Note: the PDK is modified. The flow below ran on ASAP7 with modified .lib files, in which the cells' delays, pin capacitances and power were randomly rescaled. The results are therefore not those of the original ASAP7. The other PDK files (.lef, .gds, wire RC) are unchanged.

`src/rtl/x9_fetch_pkg.sv`:
```
// rtl/x9_fetch_pkg.sv - shared types and helpers for the fetch stage
//
// Contents:
//   fetch_state_e : fetch FSM states (RUN, HALTED)
//   ras_ptr_w()   : pointer width for a return-address stack of a given depth

package x9_fetch_pkg;

    typedef enum logic [0:0] {
        RUN    = 1'b0,
        HALTED = 1'b1
    } fetch_state_e;

    function automatic int ras_ptr_w(input int depth);
        return $clog2(depth);
    endfunction

endpackage

```
`src/rtl/fetch_ras.sv`:
```
// rtl/fetch_ras.sv - circular return-address stack for the fetch stage
//
// Ports:
//   clk, reset             : clock, synchronous active-high reset (empties the stack)
//   push_i, push_data_i    : push a return address
//   pop_i                  : pop the top entry
//   top_o                  : current top entry (valid when !empty_o)
//   empty_o, full_o        : occupancy status
//   overflow_o             : pulse, push while full (oldest entry overwritten)
//   underflow_o            : pulse, pop while empty (no state change)

module fetch_ras
    import x9_fetch_pkg::*;
#(
    parameter int A         = 8,
    parameter int RAS_DEPTH = 4
) (
    input  logic         clk,
    input  logic         reset,
    input  logic         push_i,
    input  logic         pop_i,
    input  logic [A-1:0] push_data_i,
    output logic [A-1:0] top_o,
    output logic         empty_o,
    output logic         full_o,
    output logic         overflow_o,
    output logic         underflow_o
);

    localparam int PW = ras_ptr_w(RAS_DEPTH);
    localparam logic [PW:0] DEPTH_C = (PW+1)'(RAS_DEPTH);

    logic [A-1:0]  mem_q [RAS_DEPTH];
    logic [PW-1:0] sp_q, sp_d;      // next write slot; top is sp_q-1
    logic [PW:0]   cnt_q, cnt_d;

    assign empty_o     = (cnt_q == '0);
    assign full_o      = (cnt_q == DEPTH_C);
    assign top_o       = mem_q[sp_q - PW'(1)];
    assign overflow_o  = push_i && full_o;
    assign underflow_o = pop_i && !push_i && empty_o;

    // When full, sp_q points at the oldest entry, so a push simply
    // overwrites it and the count saturates at RAS_DEPTH.
    always_comb begin
        sp_d  = sp_q;
        cnt_d = cnt_q;
        if (push_i) begin
            sp_d = sp_q + PW'(1);
            if (!full_o) begin
                cnt_d = cnt_q + (PW+1)'(1);
            end
        end else if (pop_i && !empty_o) begin
            sp_d  = sp_q - PW'(1);
            cnt_d = cnt_q - (PW+1)'(1);
        end
    end

    always_ff @(posedge clk) begin
        if (reset) begin
            sp_q  <= '0;
            cnt_q <= '0;
        end else begin
            sp_q  <= sp_d;
            cnt_q <= cnt_d;
        end
    end

    always_ff @(posedge clk) begin
        if (push_i) begin
            mem_q[sp_q] <= push_data_i;
        end
    end

endmodule

```
`src/rtl/fetch_unit.sv`:
```
// rtl/fetch_unit.sv - instruction-fetch stage: PC, decode handshake, redirect, halt, call/return
//
// Build option: X9_FETCH_RAS_EN enables the return-address stack (fetch_ras).
// Without it, call is ignored, ret behaves as a plain fire and the RAS flags read 0.
//
// Ports:
//   clk, reset                   : clock, synchronous active-high reset
//   inst_addr_reset              : PC loaded on reset
//   redirect_valid, redirect_addr: taken branch/jump (flushes regardless of out_ready)
//   call, ret                    : call qualifies a redirect (push PC+1); ret pops on fire
//   halt, resume                 : enter / leave HALTED
//   out_ready, out_valid         : decode handshake for inst_addr_out
//   inst_addr_out                : current PC
//   halted                       : state is HALTED
//   ras_overflow, ras_underflow  : sticky RAS error flags, cleared only by reset

module fetch_unit
    import x9_fetch_pkg::*;
#(
    parameter int A         = 8,
    parameter int RAS_DEPTH = 4
) (
    input  logic         clk,
    input  logic         reset,
    input  logic [A-1:0] inst_addr_reset,
    input  logic         redirect_valid,
    input  logic [A-1:0] redirect_addr,
    input  logic         call,
    input  logic         ret,
    input  logic         halt,
    input  logic         resume,
    input  logic         out_ready,
    output logic         out_valid,
    output logic [A-1:0] inst_addr_out,
    output logic         halted,
    output logic         ras_overflow,
    output logic         ras_underflow
);

    fetch_state_e state_q, state_d;
    logic [A-1:0] pc_q, pc_d;
    logic [A-1:0] pc_inc;
    logic         fire;

    assign pc_inc        = pc_q + A'(1);
    assign out_valid     = (state_q == RUN);
    assign halted        = (state_q == HALTED);
    assign inst_addr_out = pc_q;
    assign fire          = out_valid && out_ready;

`ifdef X9_FETCH_RAS_EN
    logic         ras_push, ras_pop;
    logic [A-1:0] ras_top;
    logic         ras_empty, ras_full_unused;
    logic         ras_ovf_pulse, ras_unf_pulse;
    logic         ovf_q, unf_q;

    fetch_ras #(
        .A         (A),
        .RAS_DEPTH (RAS_DEPTH)
    ) u_ras (
        .clk         (clk),
        .reset       (reset),
        .push_i      (ras_push),
        .pop_i       (ras_pop),
        .push_data_i (pc_inc),
        .top_o       (ras_top),
        .empty_o     (ras_empty),
        .full_o      (ras_full_unused),
        .overflow_o  (ras_ovf_pulse),
        .underflow_o (ras_unf_pulse)
    );

    always_ff @(posedge clk) begin
        if (reset) begin
            ovf_q <= 1'b0;
            unf_q <= 1'b0;
        end else begin
            ovf_q <= ovf_q | ras_ovf_pulse;
            unf_q <= unf_q | ras_unf_pulse;
        end
    end

    assign ras_overflow  = ovf_q;
    assign ras_underflow = unf_q;
`else
    logic unused_call;
    assign unused_call   = call;
    assign ras_overflow  = 1'b0;
    assign ras_underflow = 1'b0;
`endif

    always_comb begin
        state_d  = state_q;
        pc_d     = pc_q;
`ifdef X9_FETCH_RAS_EN
        ras_push = 1'b0;
        ras_pop  = 1'b0;
`endif
        case (state_q)
            RUN: begin
                if (halt) begin
                    state_d = HALTED;
                end else if (redirect_valid) begin
                    pc_d = redirect_addr;
`ifdef X9_FETCH_RAS_EN
                    ras_push = call;
`endif
                end else if (ret && fire) begin
`ifdef X9_FETCH_RAS_EN
                    ras_pop = 1'b1;
                    pc_d    = ras_empty ? pc_inc : ras_top;
`else
                    pc_d    = pc_inc;
`endif
                end else if (fire) begin
                    pc_d = pc_inc;
                end
            end
            HALTED: begin
                // halt wins over a simultaneous resume.
                if (resume && !halt) begin
                    state_d = RUN;
                end
            end
            default: state_d = RUN;
        endcase
    end

    always_ff @(posedge clk) begin
        if (reset) begin
            state_q <= RUN;
            pc_q    <= inst_addr_reset;
        end else begin
            state_q <= state_d;
            pc_q    <= pc_d;
        end
    end

endmodule

```
`config.mk`:
```
export PLATFORM = asap7
export DESIGN_NAME = fetch_unit
export DESIGN_NICKNAME = d
export VERILOG_FILES = /design/src/rtl/x9_fetch_pkg.sv /design/src/rtl/fetch_ras.sv /design/src/rtl/fetch_unit.sv
export SDC_FILE = /design/constraint.sdc
export NUM_CORES = 1
export LEC_CHECK = 0
export ABC_AREA = 1
export BC_NLDM_LIB_FILES = /design/modified/asap7sc7p5t_AO_RVT_FF_nldm_211120.lib /design/modified/asap7sc7p5t_INVBUF_RVT_FF_nldm_220122.lib /design/modified/asap7sc7p5t_OA_RVT_FF_nldm_211120.lib /design/modified/asap7sc7p5t_SIMPLE_RVT_FF_nldm_211120.lib /design/modified/asap7sc7p5t_SEQ_RVT_FF_nldm_220123.lib
export BUFFER_PORTS_ARGS = -buffer_cell BUFx2_ASAP7_75t_R
export CORE_MARGIN = 1
export CORE_UTILIZATION = 48
export CORNER = BC
export DETAILED_ROUTE_END_ITERATION = 16
export GPL_TIMING_DRIVEN = 0
export HOLD_SLACK_MARGIN = 3.0
export PLACE_DENSITY = 0.87
export SYNTH_ARGS = -nofsm -noshare
export SYNTH_HDL_FRONTEND = slang
export SYNTH_SLANG_ARGS = --single-unit
```
`constraint.sdc`:
```
# times in ps, capacitances in fF
create_clock -name clk -period 340 [get_ports clk]
set_clock_uncertainty 20 [all_clocks]
set_input_delay 17 -clock clk [delete_from_list [all_inputs] [get_ports clk]]
set_output_delay 17 -clock clk [all_outputs]
set_load 1 [all_outputs]
```
`asap7_excerpts/config.mk`:
```
# Excerpt of asap7/config.mk
# A value set with ?= is a default, which the design's own settings replace.
export DONT_USE_CELLS          = *x1p*_ASAP7* *xp*_ASAP7*
export DONT_USE_CELLS          += SDF* ICG*
export IO_PLACER_H             ?= M4
export IO_PLACER_V             ?= M5
export MIN_ROUTING_LAYER       ?= M2
export MIN_CLK_ROUTING_LAYER   ?= M4
export MAX_ROUTING_LAYER       ?= M7
```
`asap7_excerpts/tech.lef`:
```
# Excerpt of asap7/lef/asap7_tech_1x_201209.lef
LAYER M2
  TYPE ROUTING ;
  DIRECTION HORIZONTAL ;
  WIDTH 0.018 ;
  PITCH 0.045 0.036 ;
END M2
LAYER M3
  TYPE ROUTING ;
  DIRECTION VERTICAL ;
  PITCH 0.036 ;
  WIDTH 0.018 ;
END M3
LAYER M4
  TYPE ROUTING ;
  DIRECTION HORIZONTAL ;
  PITCH 0.048 ;
  WIDTH 0.024 ;
END M4
LAYER M5
  TYPE ROUTING ;
  DIRECTION VERTICAL ;
  PITCH 0.048 ;
  WIDTH 0.024 ;
END M5
LAYER M6
  TYPE ROUTING ;
  DIRECTION HORIZONTAL ;
  PITCH 0.064 ;
  WIDTH 0.032 ;
END M6
LAYER M7
  TYPE ROUTING ;
  DIRECTION VERTICAL ;
  PITCH 0.064 ;
  WIDTH 0.032 ;
  TYPE ROUTING ;
  DIRECTION VERTICAL ;
END M7
# Excerpt of asap7/lef/asap7sc7p5t_28_R_1x_220121a.lef
SITE asap7sc7p5t
  CLASS CORE ;
  SIZE 0.054 BY 0.270 ;
END asap7sc7p5t
```
`asap7_excerpts/setRC.tcl`:
```
# Excerpt of asap7/setRC.tcl
# Resistance in kohm and capacitance in fF, per um of wire. Final timing uses extracted values instead.
set_layer_rc -layer M2 -resistance 4.62311E-02 -capacitance 1.84542E-01
set_layer_rc -layer M3 -resistance 3.63251E-02 -capacitance 1.53955E-01
set_layer_rc -layer M4 -resistance 2.03083E-02 -capacitance 1.89434E-01
set_layer_rc -layer M5 -resistance 1.93005E-02 -capacitance 1.71593E-01
set_layer_rc -layer M6 -resistance 1.18619E-02 -capacitance 1.76146E-01
set_layer_rc -layer M7 -resistance 1.25311E-02 -capacitance 1.47030E-01
set_wire_rc -signal -resistance 3.23151E-02 -capacitance 1.73323E-01
set_wire_rc -clock -resistance 5.13971E-02 -capacitance 1.44549E-01
```
`asap7_excerpts/modified/cells.lib`:
```
/* modified .lib: these are not the original PDK's values */
/* An excerpt, not the whole library; the values are the modified ones that the flow read. It holds,
   for a selection of cell families, the type with the most total area after synthesis. Some cells
   of the worst setup path after synthesis are included. Delay tables are given for some arcs of
   that path, cut to the rows and columns near its slews and loads. Further tables are examples,
   with their first few index points only. Units and nominal conditions, the same in each file, are
   given once. Other cells, attributes and tables are omitted. */
/* /design/modified/asap7sc7p5t_AO_RVT_FF_nldm_211120.lib (modified) */
library (asap7sc7p5t_AO_RVT_FF_nldm_211120) {
  delay_model : table_lookup;
  capacitive_load_unit (1,ff);
  leakage_power_unit : "1pW";
  time_unit : "1ps";
  voltage_unit : "1V";
  input_threshold_pct_fall : 50;
  input_threshold_pct_rise : 50;
  nom_voltage : 0.77;
  output_threshold_pct_fall : 50;
  output_threshold_pct_rise : 50;
  slew_lower_threshold_pct_fall : 10;
  slew_lower_threshold_pct_rise : 10;
  slew_upper_threshold_pct_fall : 90;
  slew_upper_threshold_pct_rise : 90;
  lu_table_template (delay_template_7x7_x1) {
    variable_1 : input_net_transition;
    variable_2 : total_output_net_capacitance;
  }
  cell (AOI21x1_ASAP7_75t_R) {
    area : 0.11664;
    leakage_power () {
      value : 71.0975;
    }
    pin (Y) {
      direction : output;
      function : "(!A1 * !B) + (!A2 * !B)";
      timing () {
        related_pin : "A2";
        timing_sense : negative_unate;
        timing_type : combinational;
        cell_fall (delay_template_7x7_x1) {
          index_1 ("5, 10, 20");
          index_2 ("0.72, 1.44");
          values ( \
            "10.8778, 13.5681", \
            "12.4724, 15.3226", \
            "14.8626, 18.0844" \
          );
        }
      }
    }
    pin (A1) {
      direction : input;
      capacitance : 1.41336;
      rise_capacitance : 1.39454;
      fall_capacitance : 1.41336;
    }
    pin (A2) {
      direction : input;
      capacitance : 1.24234;
      rise_capacitance : 1.24128;
      fall_capacitance : 1.24234;
    }
    pin (B) {
      direction : input;
      capacitance : 1.41545;
      rise_capacitance : 1.41545;
      fall_capacitance : 1.41261;
    }
  }
}
/* /design/modified/asap7sc7p5t_INVBUF_RVT_FF_nldm_220122.lib (modified) */
library (asap7sc7p5t_INVBUF_RVT_FF_nldm_211120) {
  lu_table_template (delay_template_7x7_x1) {
    variable_1 : input_net_transition;
    variable_2 : total_output_net_capacitance;
  }
  cell (BUFx12f_ASAP7_75t_R) {
    area : 0.26244;
    leakage_power () {
      value : 370.521;
    }
    pin (Y) {
      direction : output;
      function : "A";
      timing () {
        related_pin : "A";
        timing_sense : positive_unate;
        timing_type : combinational;
        cell_rise (delay_template_7x7_x1) {
          index_1 ("5, 10");
          index_2 ("5.76, 11.52, 23.04");
          values ( \
            "15.8888, 18.399, 22.7391", \
            "17.9416, 20.4463, 24.7826" \
          );
        }
      }
    }
    pin (A) {
      direction : input;
      capacitance : 2.49768;
      rise_capacitance : 2.49768;
      fall_capacitance : 2.49303;
    }
  }
  cell (INVx1_ASAP7_75t_R) {
    area : 0.04374;
    leakage_power () {
      value : 32.6162;
    }
    pin (Y) {
      direction : output;
      function : "!A";
      timing () {
        related_pin : "A";
        timing_sense : negative_unate;
        timing_type : combinational;
        cell_rise (delay_template_7x7_x1) {
          index_1 ("5, 10, 20");
          index_2 ("0.72, 1.44, 2.88");
          values ( \
            "4.89066, 6.75026, 10.3917", \
            "6.28242, 8.33379, 11.9588", \
            "8.25202, 10.9769, 15.2706" \
          );
        }
      }
    }
    pin (A) {
      direction : input;
      capacitance : 0.64953;
      rise_capacitance : 0.649494;
      fall_capacitance : 0.64953;
    }
  }
}
/* /design/modified/asap7sc7p5t_OA_RVT_FF_nldm_211120.lib (modified) */
library (asap7sc7p5t_OA_RVT_FF_nldm_211120) {
  lu_table_template (delay_template_7x7_x1) {
    variable_1 : input_net_transition;
    variable_2 : total_output_net_capacitance;
  }
  power_lut_template (power_template_7x7_x1) {
    variable_1 : input_transition_time;
    variable_2 : total_output_net_capacitance;
  }
  cell (OAI21x1_ASAP7_75t_R) {
    area : 0.11664;
    leakage_power () {
      value : 49.4503;
    }
    pin (Y) {
      direction : output;
      function : "(!A1 * !A2) + (!B)";
      timing () {
        related_pin : "A2";
        timing_sense : negative_unate;
        timing_type : combinational;
        cell_rise (delay_template_7x7_x1) {
          index_1 ("10, 20, 40, 80");
          index_2 ("0.72, 1.44");
          values ( \
            "14.515, 17.6575", \
            "17.5268, 21.1164", \
            "21.8948, 26.2782", \
            "28.4252, 33.8549" \
          );
        }
      }
      internal_power () {
        related_pin : "B";
        when : "(!A1 * A2)";
        rise_power (power_template_7x7_x1) {
          index_1 ("5, 10, 20");
          index_2 ("0.72, 1.44");
          values ( \
            "0.493164, 0.5027", \
            "0.481739, 0.487494", \
            "0.481876, 0.486243" \
          );
        }
      }
    }
    pin (A1) {
      direction : input;
      capacitance : 1.61097;
      rise_capacitance : 1.61097;
      fall_capacitance : 1.5924;
    }
    pin (A2) {
      direction : input;
      capacitance : 1.4026;
      rise_capacitance : 1.40089;
      fall_capacitance : 1.4026;
    }
    pin (B) {
      direction : input;
      capacitance : 1.79256;
      rise_capacitance : 1.79175;
      fall_capacitance : 1.79256;
    }
  }
}
/* /design/modified/asap7sc7p5t_SIMPLE_RVT_FF_nldm_211120.lib (modified) */
library (asap7sc7p5t_SIMPLE_RVT_FF_nldm_250407) {
  lu_table_template (delay_template_7x7) {
    variable_1 : input_net_transition;
    variable_2 : total_output_net_capacitance;
  }
  power_lut_template (power_template_7x7) {
    variable_1 : input_transition_time;
    variable_2 : total_output_net_capacitance;
  }
  cell (AND3x1_ASAP7_75t_R) {
    area : 0.08748;
    cell_leakage_power : 68.3512;
    leakage_power () {
      value : 68.3512;
    }
    pin (Y) {
      direction : output;
      function : "(A * B * C)";
      timing () {
        related_pin : "A";
        timing_sense : positive_unate;
        timing_type : combinational;
        cell_rise (delay_template_7x7) {
          index_1 ("5, 10, 20");
          index_2 ("0.72, 1.44, 2.88");
          values ( \
            "21.9671, 25.5373, 31.6337", \
            "23.7184, 27.2688, 33.3557", \
            "27.1898, 30.7588, 36.8649" \
          );
        }
      }
    }
    pin (A) {
      direction : input;
      capacitance : 0.901584;
      rise_capacitance : 0.900342;
      fall_capacitance : 0.901584;
    }
    pin (B) {
      direction : input;
      capacitance : 0.845177;
      rise_capacitance : 0.845177;
      fall_capacitance : 0.829761;
    }
    pin (C) {
      direction : input;
      capacitance : 0.890675;
      rise_capacitance : 0.890675;
      fall_capacitance : 0.8742;
    }
  }
  cell (NAND2x1_ASAP7_75t_R) {
    area : 0.08748;
    cell_leakage_power : 42.3532;
    leakage_power () {
      value : 42.3532;
    }
    pin (Y) {
      direction : output;
      function : "(!A) + (!B)";
      timing () {
        related_pin : "A";
        timing_sense : negative_unate;
        timing_type : combinational;
        cell_rise (delay_template_7x7) {
          index_1 ("40, 80");
          index_2 ("2.88, 5.76, 11.52");
          values ( \
            "38.8123, 52.2444, 76.0282", \
            "52.5051, 70.0694, 97.943" \
          );
        }
      }
    }
    pin (A) {
      direction : input;
      capacitance : 1.06819;
      rise_capacitance : 1.06819;
      fall_capacitance : 1.03486;
    }
    pin (B) {
      direction : input;
      capacitance : 1.06974;
      rise_capacitance : 1.06815;
      fall_capacitance : 1.06974;
    }
  }
  cell (NOR2x1_ASAP7_75t_R) {
    area : 0.08748;
    cell_leakage_power : 32.5698;
    leakage_power () {
      value : 32.5698;
    }
    pin (Y) {
      direction : output;
      function : "(!A * !B)";
      timing () {
        related_pin : "B";
        timing_sense : negative_unate;
        timing_type : combinational;
        cell_fall (delay_template_7x7) {
          index_1 ("40, 80, 160");
          index_2 ("0.72, 1.44, 2.88");
          values ( \
            "13.4506, 17.5654, 24.209", \
            "17.1417, 22.5555, 31.2889", \
            "22.0829, 29.2203, 40.6307" \
          );
        }
      }
      internal_power () {
        related_pin : "B";
        rise_power (power_template_7x7) {
          index_1 ("5, 10");
          index_2 ("0.72, 1.44");
          values ( \
            "0.594433, 0.60817", \
            "0.579159, 0.590551" \
          );
        }
      }
    }
    pin (A) {
      direction : input;
      capacitance : 1.56879;
      rise_capacitance : 1.51596;
      fall_capacitance : 1.56879;
    }
    pin (B) {
      direction : input;
      capacitance : 1.59003;
      rise_capacitance : 1.59003;
      fall_capacitance : 1.58721;
    }
  }
  cell (OR4x2_ASAP7_75t_R) {
    area : 0.11664;
    cell_leakage_power : 102.855;
    leakage_power () {
      value : 102.855;
    }
    pin (Y) {
      direction : output;
      function : "(A) + (B) + (C) + (D)";
      timing () {
        related_pin : "A";
        timing_sense : positive_unate;
        timing_type : combinational;
        cell_rise (delay_template_7x7) {
          index_1 ("5, 10, 20");
          index_2 ("1.44, 2.88");
          values ( \
            "18.8472, 22.4636", \
            "21.3757, 24.9909", \
            "25.4379, 29.0999" \
          );
        }
      }
    }
    pin (A) {
      direction : input;
      capacitance : 0.656953;
      rise_capacitance : 0.656953;
      fall_capacitance : 0.655805;
    }
    pin (B) {
      direction : input;
      capacitance : 0.61397;
      rise_capacitance : 0.602273;
      fall_capacitance : 0.61397;
    }
    pin (C) {
      direction : input;
      capacitance : 0.611683;
      rise_capacitance : 0.599487;
      fall_capacitance : 0.611683;
    }
    pin (D) {
      direction : input;
      capacitance : 0.629715;
      rise_capacitance : 0.616013;
      fall_capacitance : 0.629715;
    }
  }
  cell (TIELOx1_ASAP7_75t_R) {
    area : 0.04374;
    cell_leakage_power : 0.944717;
    leakage_power () {
      value : 0.944717;
    }
    pin (L) {
      direction : output;
      function : "0";
    }
  }
  cell (XOR2x2_ASAP7_75t_R) {
    area : 0.16038;
    cell_leakage_power : 85.1688;
    leakage_power () {
      value : 85.1688;
    }
    pin (Y) {
      direction : output;
      function : "(A * !B) + (!A * B)";
      timing () {
        related_pin : "A";
        timing_sense : non_unate;
        timing_type : combinational;
        cell_rise (delay_template_7x7) {
          index_1 ("20, 40");
          index_2 ("1.44, 2.88");
          values ( \
            "37.7499, 41.3574", \
            "43.0024, 46.5814" \
          );
        }
      }
    }
    pin (A) {
      direction : input;
      capacitance : 1.06553;
      rise_capacitance : 0.983029;
      fall_capacitance : 1.06553;
    }
    pin (B) {
      direction : input;
      capacitance : 1.15746;
      rise_capacitance : 1.15746;
      fall_capacitance : 1.15046;
    }
  }
}
/* /design/modified/asap7sc7p5t_SEQ_RVT_FF_nldm_220123.lib (modified) */
library (asap7sc7p5t_SEQ_RVT_FF_nldm_220123) {
  lu_table_template (delay_template_7x7) {
    variable_1 : input_net_transition;
    variable_2 : total_output_net_capacitance;
  }
  power_lut_template (passive_power_template_7x1) {
    variable_1 : input_transition_time;
  }
  cell (DFFHQNx1_ASAP7_75t_R) {
    area : 0.2916;
    leakage_power () {
      value : 132.614;
    }
    pin (QN) {
      direction : output;
      function : "IQN";
      timing () {
        related_pin : "CLK";
        timing_sense : non_unate;
        timing_type : rising_edge;
        cell_rise (delay_template_7x7) {
          index_1 ("5, 10, 20");
          index_2 ("2.88, 5.76");
          values ( \
            "70.1793, 85.2217", \
            "72.7191, 87.7953", \
            "77.0067, 92.0515" \
          );
        }
      }
    }
    pin (CLK) {
      direction : input;
      capacitance : 0.563771;
      rise_capacitance : 0.558845;
      fall_capacitance : 0.563771;
      internal_power () {
        when : "(!D * !QN)";
        fall_power (passive_power_template_7x1) {
          index_1 ("5, 10");
          values ( \
            "0.832129, 0.825412" \
          );
        }
      }
    }
    pin (D) {
      direction : input;
      capacitance : 0.671058;
      rise_capacitance : 0.671058;
      fall_capacitance : 0.668796;
    }
    ff (IQN,IQNN) {
      clocked_on : "CLK";
      next_state : "!D";
    }
  }
}
```
(results with the modified .lib)
Yosys cells after proc, flatten, opt, wreduce, memory -nomap -nowiden
Index checks and enable logic that the tools add are counted.

Word-level logic and storage cells: 21. Input bits: 24. Output and inout port bits: 12. Flip-flop bits (word level): 9.

Reduce and logical (&&, ||, !) cells: 6. Equality and inequality tests: 2. Bitwise gates (word level): 1. Add/sub/neg operators: 1. Mux-type cells: 9.

Operator list (count): 8-bit 2-to-1 mux (6); 8-bit by 1-bit adder with 8-bit output (second input constant) (1); 2-bit inequality test (second input constant) (2); 4-bit nonzero test (1); 1-bit logical AND (3); 3-bit AND reduction (1); 1-bit 2-to-1 mux (2); 1-bit case mux with 2 select lines (1); 1-bit zero test (1); 1-bit NOT (1).

Longest topological paths before layout
Depth in word-level cells: 8. Gate-level depth with buffers: 9. Gate-level depth less buffers: 7.

Worst setup path after synthesis
No wires, ideal clock.

Path type: reg2reg. Start point: reg pc_q[0], in the netlist inst_addr_out[0]. End point: reg pc_q[5], in the netlist inst_addr_out[5]. Required time: 301.4 ps. Library setup time: 18.6 ps. Period minus slack after synthesis: 292.6 ps. Arrival: 254.0 ps. Slack: 47.4 ps. Buffers on the path: 0. Cell stages (with the launch flop): 7. Path through: DFFHQNx1 -> NOR2x1 -> NAND2x1 -> NOR2x1 -> XOR2x2 -> AOI21x1 -> OAI21x1.

Cells in the longest elaborated chain, start to end: 7.

RTL lines: start: declaration (line fetch_unit.sv:41) `logic [A-1:0] pc_q, pc_d;`; start signal: assignment (line fetch_unit.sv:133) `pc_q <= inst_addr_reset;`; start signal: assignment (line fetch_unit.sv:136) `pc_q <= pc_d;`; 8-bit by 1-bit adder with 8-bit output (*) (line fetch_unit.sv:45) `assign pc_inc = pc_q + A'(1);`; 8-bit 2-to-1 mux (line fetch_unit.sv:116) `end else if (fire) begin`; 8-bit 2-to-1 mux (*) (line fetch_unit.sv:109) `end else if (ret && fire) begin`; 8-bit 2-to-1 mux (*) (line fetch_unit.sv:104) `end else if (redirect_valid) begin`; 8-bit 2-to-1 mux (*) (line fetch_unit.sv:102) `if (halt) begin`; 8-bit 2-to-1 mux (*) (line fetch_unit.sv:100) `case (state_q)`; 8-bit 2-to-1 mux (*) (line fetch_unit.sv:131) `if (reset) begin`.

Mark *: on every way between the ends. The rest lies on a longest branch, timed or not. The select of a mux whose other input is x is not followed. A chain may end at the register's enable or synchronous reset.

Worst setup path in the final report
Ends and elaborated chain as after synthesis.

Cells and area after synthesis, for the excerpt's cell types
Instances and area: DFFHQNx1 (count 9, total area 2.624 µm²); OAI21x1 (count 12, total area 1.400 µm²); NOR2x1 (count 11, total area 0.962 µm²); NAND2x1 (count 9, total area 0.787 µm²); XOR2x2 (count 4, total area 0.642 µm²); AOI21x1 (count 5, total area 0.583 µm²); BUFx12f (count 2, total area 0.525 µm²); INVx1 (count 12, total area 0.525 µm²); AND3x1 (count 2, total area 0.175 µm²); OR4x2 (count 1, total area 0.117 µm²); TIELOx1 (count 1, total area 0.044 µm²); other types (13) (count 23, total area 2.537 µm²); total (count 91, total area 10.920 µm²).

Worst setup path after synthesis, arc by arc
No wires, ideal clock.

Path type: reg2reg. Launch clock arrival: 0.0 ps.

Arcs: DFFHQNx1 (pins CLK->QN, edge in and out rise->rise, slew at the input 0.0 ps, load 3.60 fF, cell delay 71.4 ps, arrival at the output 71.4 ps); NOR2x1 (pins A->Y, edge in and out rise->fall, slew at the input 49.4 ps, load 4.89 fF, cell delay 35.7 ps, arrival at the output 107.1 ps); NAND2x1 (pins A->Y, edge in and out fall->rise, slew at the input 43.9 ps, load 3.96 fF, cell delay 45.3 ps, arrival at the output 152.4 ps); NOR2x1 (pins B->Y, edge in and out rise->fall, slew at the input 55.5 ps, load 2.47 fF, cell delay 24.8 ps, arrival at the output 177.2 ps); XOR2x2 (pins A->Y, edge in and out fall->rise, slew at the input 32.5 ps, load 1.24 fF, cell delay 40.5 ps, arrival at the output 217.7 ps); AOI21x1 (pins A2->Y, edge in and out rise->fall, slew at the input 11.9 ps, load 1.40 fF, cell delay 15.7 ps, arrival at the output 233.4 ps); OAI21x1 (pins A2->Y, edge in and out fall->rise, slew at the input 35.1 ps, load 0.67 fF, cell delay 20.5 ps, arrival at the output 254.0 ps).

Arrival: 254.0 ps. Required time: 301.4 ps. Slack: 47.4 ps.

(results with the modified .lib)
==> results.py <==
metrics = {
    "detailed_routing": {
        "m4_length_um": 27,
        "wirelength_um": 261,
        "wl_m3_um": 126,
        "initialDrtViolationCount": 9,
        "vias": 991,
        "top_layer": "M5",
        "drt-m2-wl_um": 94,
        "routed_via_density": 5.27,
        "ant_nets": 0,
        "first_pass_iters": 2,
        "drc": 0,
        "wl_per_cell_um": 1.39,
    },
    "final_layout": {
        "insertedDiodeCount": 0,
        "drive_gt1_share_pct": 54.5,
        "final_cell_mix": "BUFx2 (63), INVx1 (12), OAI21x1 (12), NOR2x1 (11)",
        "fillers": 126,
        "stdcell_count": 188,
        "fin_area_um2": 16.5,
        "areaGrowthSynthToFinish_pct": 51.1,
        "mostFrequentLayoutCell": "BUFx2",
        "nets": 179,
    },
    "synth": {
        "synth_cells": 91,
        "postSynth.asyncResetShare_pct": 0,
        "ys_ff_latch": 9,
        "synth_cell_types": 24,
        "synth_top_area_cell": "DFFHQNx1",
        "synthFlopType": "DFFHQNx1",
        "synth_top_area_share_pct": 24.0,
        "syn_area_um2": 10.9,
        "syn_avg_cell_area_um2": 0.120,
        "ys_top_cells_by_area": "DFFHQNx1 (24%), OAI21x1 (13%), NOR2x1 (8.8%)",
        "yosysSeqAreaShare_pct": 24.0,
        "yosys_warnings": 1,
    },
    "power": {
        "pwr-share-clk_pct": 18.8,
        "leakagePower_nw": 6.86,
        "power_frac_seq_pct": 34.9,
        "sw_frac_of_total_pct": 35.8,
        "combPwrFrac_pct": 46.3,
        "ir_drop_uv": 3790,
        "p_int_w": 0.000114,
        "p_switching_w": 0.0000637,
        "p_per_area_nw_per_um2": 10800,
    },
    "placement": {
        "port_buffers": 29,
        "gp_congestion": 0.485,
        "placed_cell_area_um2": 14.1,
        "placedCellCount": 155,
        "dp_hpwl_um": 180,
    },
    "timing": {
        "period_needed_ps": 320,
        "worstMarginPinSlew_ps": 64.3,
        "post-route-period-util_pct": 94.1,
        "timing.slew.headroom_pct": 79.9,
        "fmax_mhz": 3120,
        "final_max_slew_viol_count": 0,
        "setup_viol": 0,
        "grt_setup_unrepaired": "false",
        "hold_viol": 0,
        "fin_tns_setup_ps": 0,
    },
    "clock_network": {
        "clkLatencyLatePin_ps": 40,
        "cts_root_buffer": "BUFx2",
        "cts_buffer_depth": 2,
        "post_cts_resized": 0,
        "cts_setup_buffers": 0,
        "hold_buffers": 29,
        "cts_tree": "built",
        "cts_sinks": 9,
        "path_clk_slew_ps": 20,
        "cts_buffers": 3,
        "h-tree-depth": 1,
    },
    "hold_path": {
        "holdPathStages": 4,
        "hp-class": "in -> reg",
    },
    "flow_run": {
        "maxCapViolations": 0,
    },
    "die": {
        "die_y_um": 6.77,
        "placeableCoreArea_um2": 21.6,
        "die_x_um": 6.77,
        "num_rows": 17,
        "die-area_um2": 45.8,
        "start_util_pct": 50.6,
        "ios": 36,
    },
    "worst_setup_path": {
        "startpoint_type": "flip-flop",
        "cp_data_required_time_ps": 342,
        "arrival_ps": 322,
        "r2r_cells": 6,
        "crit_fanout": 5,
        "path_class": "reg -> reg",
        "crit_path_end_kind": "flip-flop",
    },
    "grt": {
        "grt_max_degree": 11,
        "grt_usage_pct": 8.14,
        "grt_pass1_vias": 1089,
        "grt_pass1_wl_um": 459,
        "overflow": 0,
    },
    "outcome": {
        "status": "completed",
    },
}
==> routing by layer <==
layer,vias to the layer above,track usage (%)
M6,0,0
M1,413,-
M4,18,3.56
M7,-,0
M2,516,15.1
M3,44,17.7
M5,0,3.15
==> path summary, 6_finish.rpt <==
| kind | startpoint | end | slack [ps] |
|---|---|---|---|
| setup / recovery | inst_addr_out[0] | inst_addr_out[5] | 20 |
| hold / removal | inst_addr_reset[3] | inst_addr_out[3] | 4 |
| setup reg to reg | inst_addr_out[0] | inst_addr_out[5] | 20 |
| hold reg to reg | inst_addr_out[7] | inst_addr_out[7] | 64 |
==> power groups by stage <==
stage	combinational [W]	sequential [W]	clock (W)
2_1_floorplan	0.0000560	0.0000632	0
3_3_place_gp	0.0000707	0.0000636	0
3_5_place_dp	0.0000715	0.0000637	0
4_1_cts	0.0000817	0.0000622	0.0000329
5_1_grt	0.0000859	0.0000626	0.0000345
6_report	0.0000825	0.0000622	0.0000334
==> per-stage QoR <==
stage / utilization [%] / hold slack (ps) / power [W] / setup WS [ps]
2_1_floorplan: - / 5.42 / 0.000119 / 47.4
3_3_place_gp: 65.2 / 25.5 / 0.000134 / 35.3
3_5_place_dp: 65.2 / 26.3 / 0.000135 / 33.5
4_1_cts: 76.5 / 3.08 / 0.000177 / 23.5
5_1_grt: 76.5 / 5.09 / 0.000183 / 10.5
6_report: 76.5 / 4.33 / 0.000178 / 20.0
==> cell families after synthesis <==
family	count (synthesis)	share of synthesized area, %
AO/OA/AOI/OAI	30	31.0
AND/OR/NAND/NOR	27	23.5
buffers and inverters	20	15.2
flip-flops	9	24.0
XOR/XNOR	4	5.87
other	1	0.401
==> registers in the layout, indices dropped and copies added, names as in the netlist <==
signal and count:
inst_addr_out 8, halted 1
==> critical path, stage by stage (launching register included) <==
cell and delay [ps]:
DFFHQNx1 82, NOR2x1 40, NAND2x1 49, NOR2x1 27, XOR2x2 42, AOI21x1 17
OAI21x1 23
==> synthesized netlist by cell type, types with 2 or more instances <==
master / n
INVx1: 12
OAI21x1: 12
NOR2x1: 11
DFFHQNx1: 9
NAND2x1: 9
AO21x1: 5
AOI21x1: 5
OA21x2: 4
XOR2x2: 4
AND3x1: 2
AOI22x1: 2
BUFx12f: 2
BUFx2: 2
NOR2x2: 2
==> layout make-up <==
class	count	area, um2	area share (%)
multi-input cells	61	6.59	39.9
plain buffers	5	0.816	4.95
inverters	15	0.846	5.12
well taps	34	0.991	6.01
repair buffers	58	4.23	25.6
clock buffers	4	0.321	1.94
flip-flops and latches	9	2.62	15.9
tie cells	2	0.0875	0.530
(Power assumes the default switching activity.)
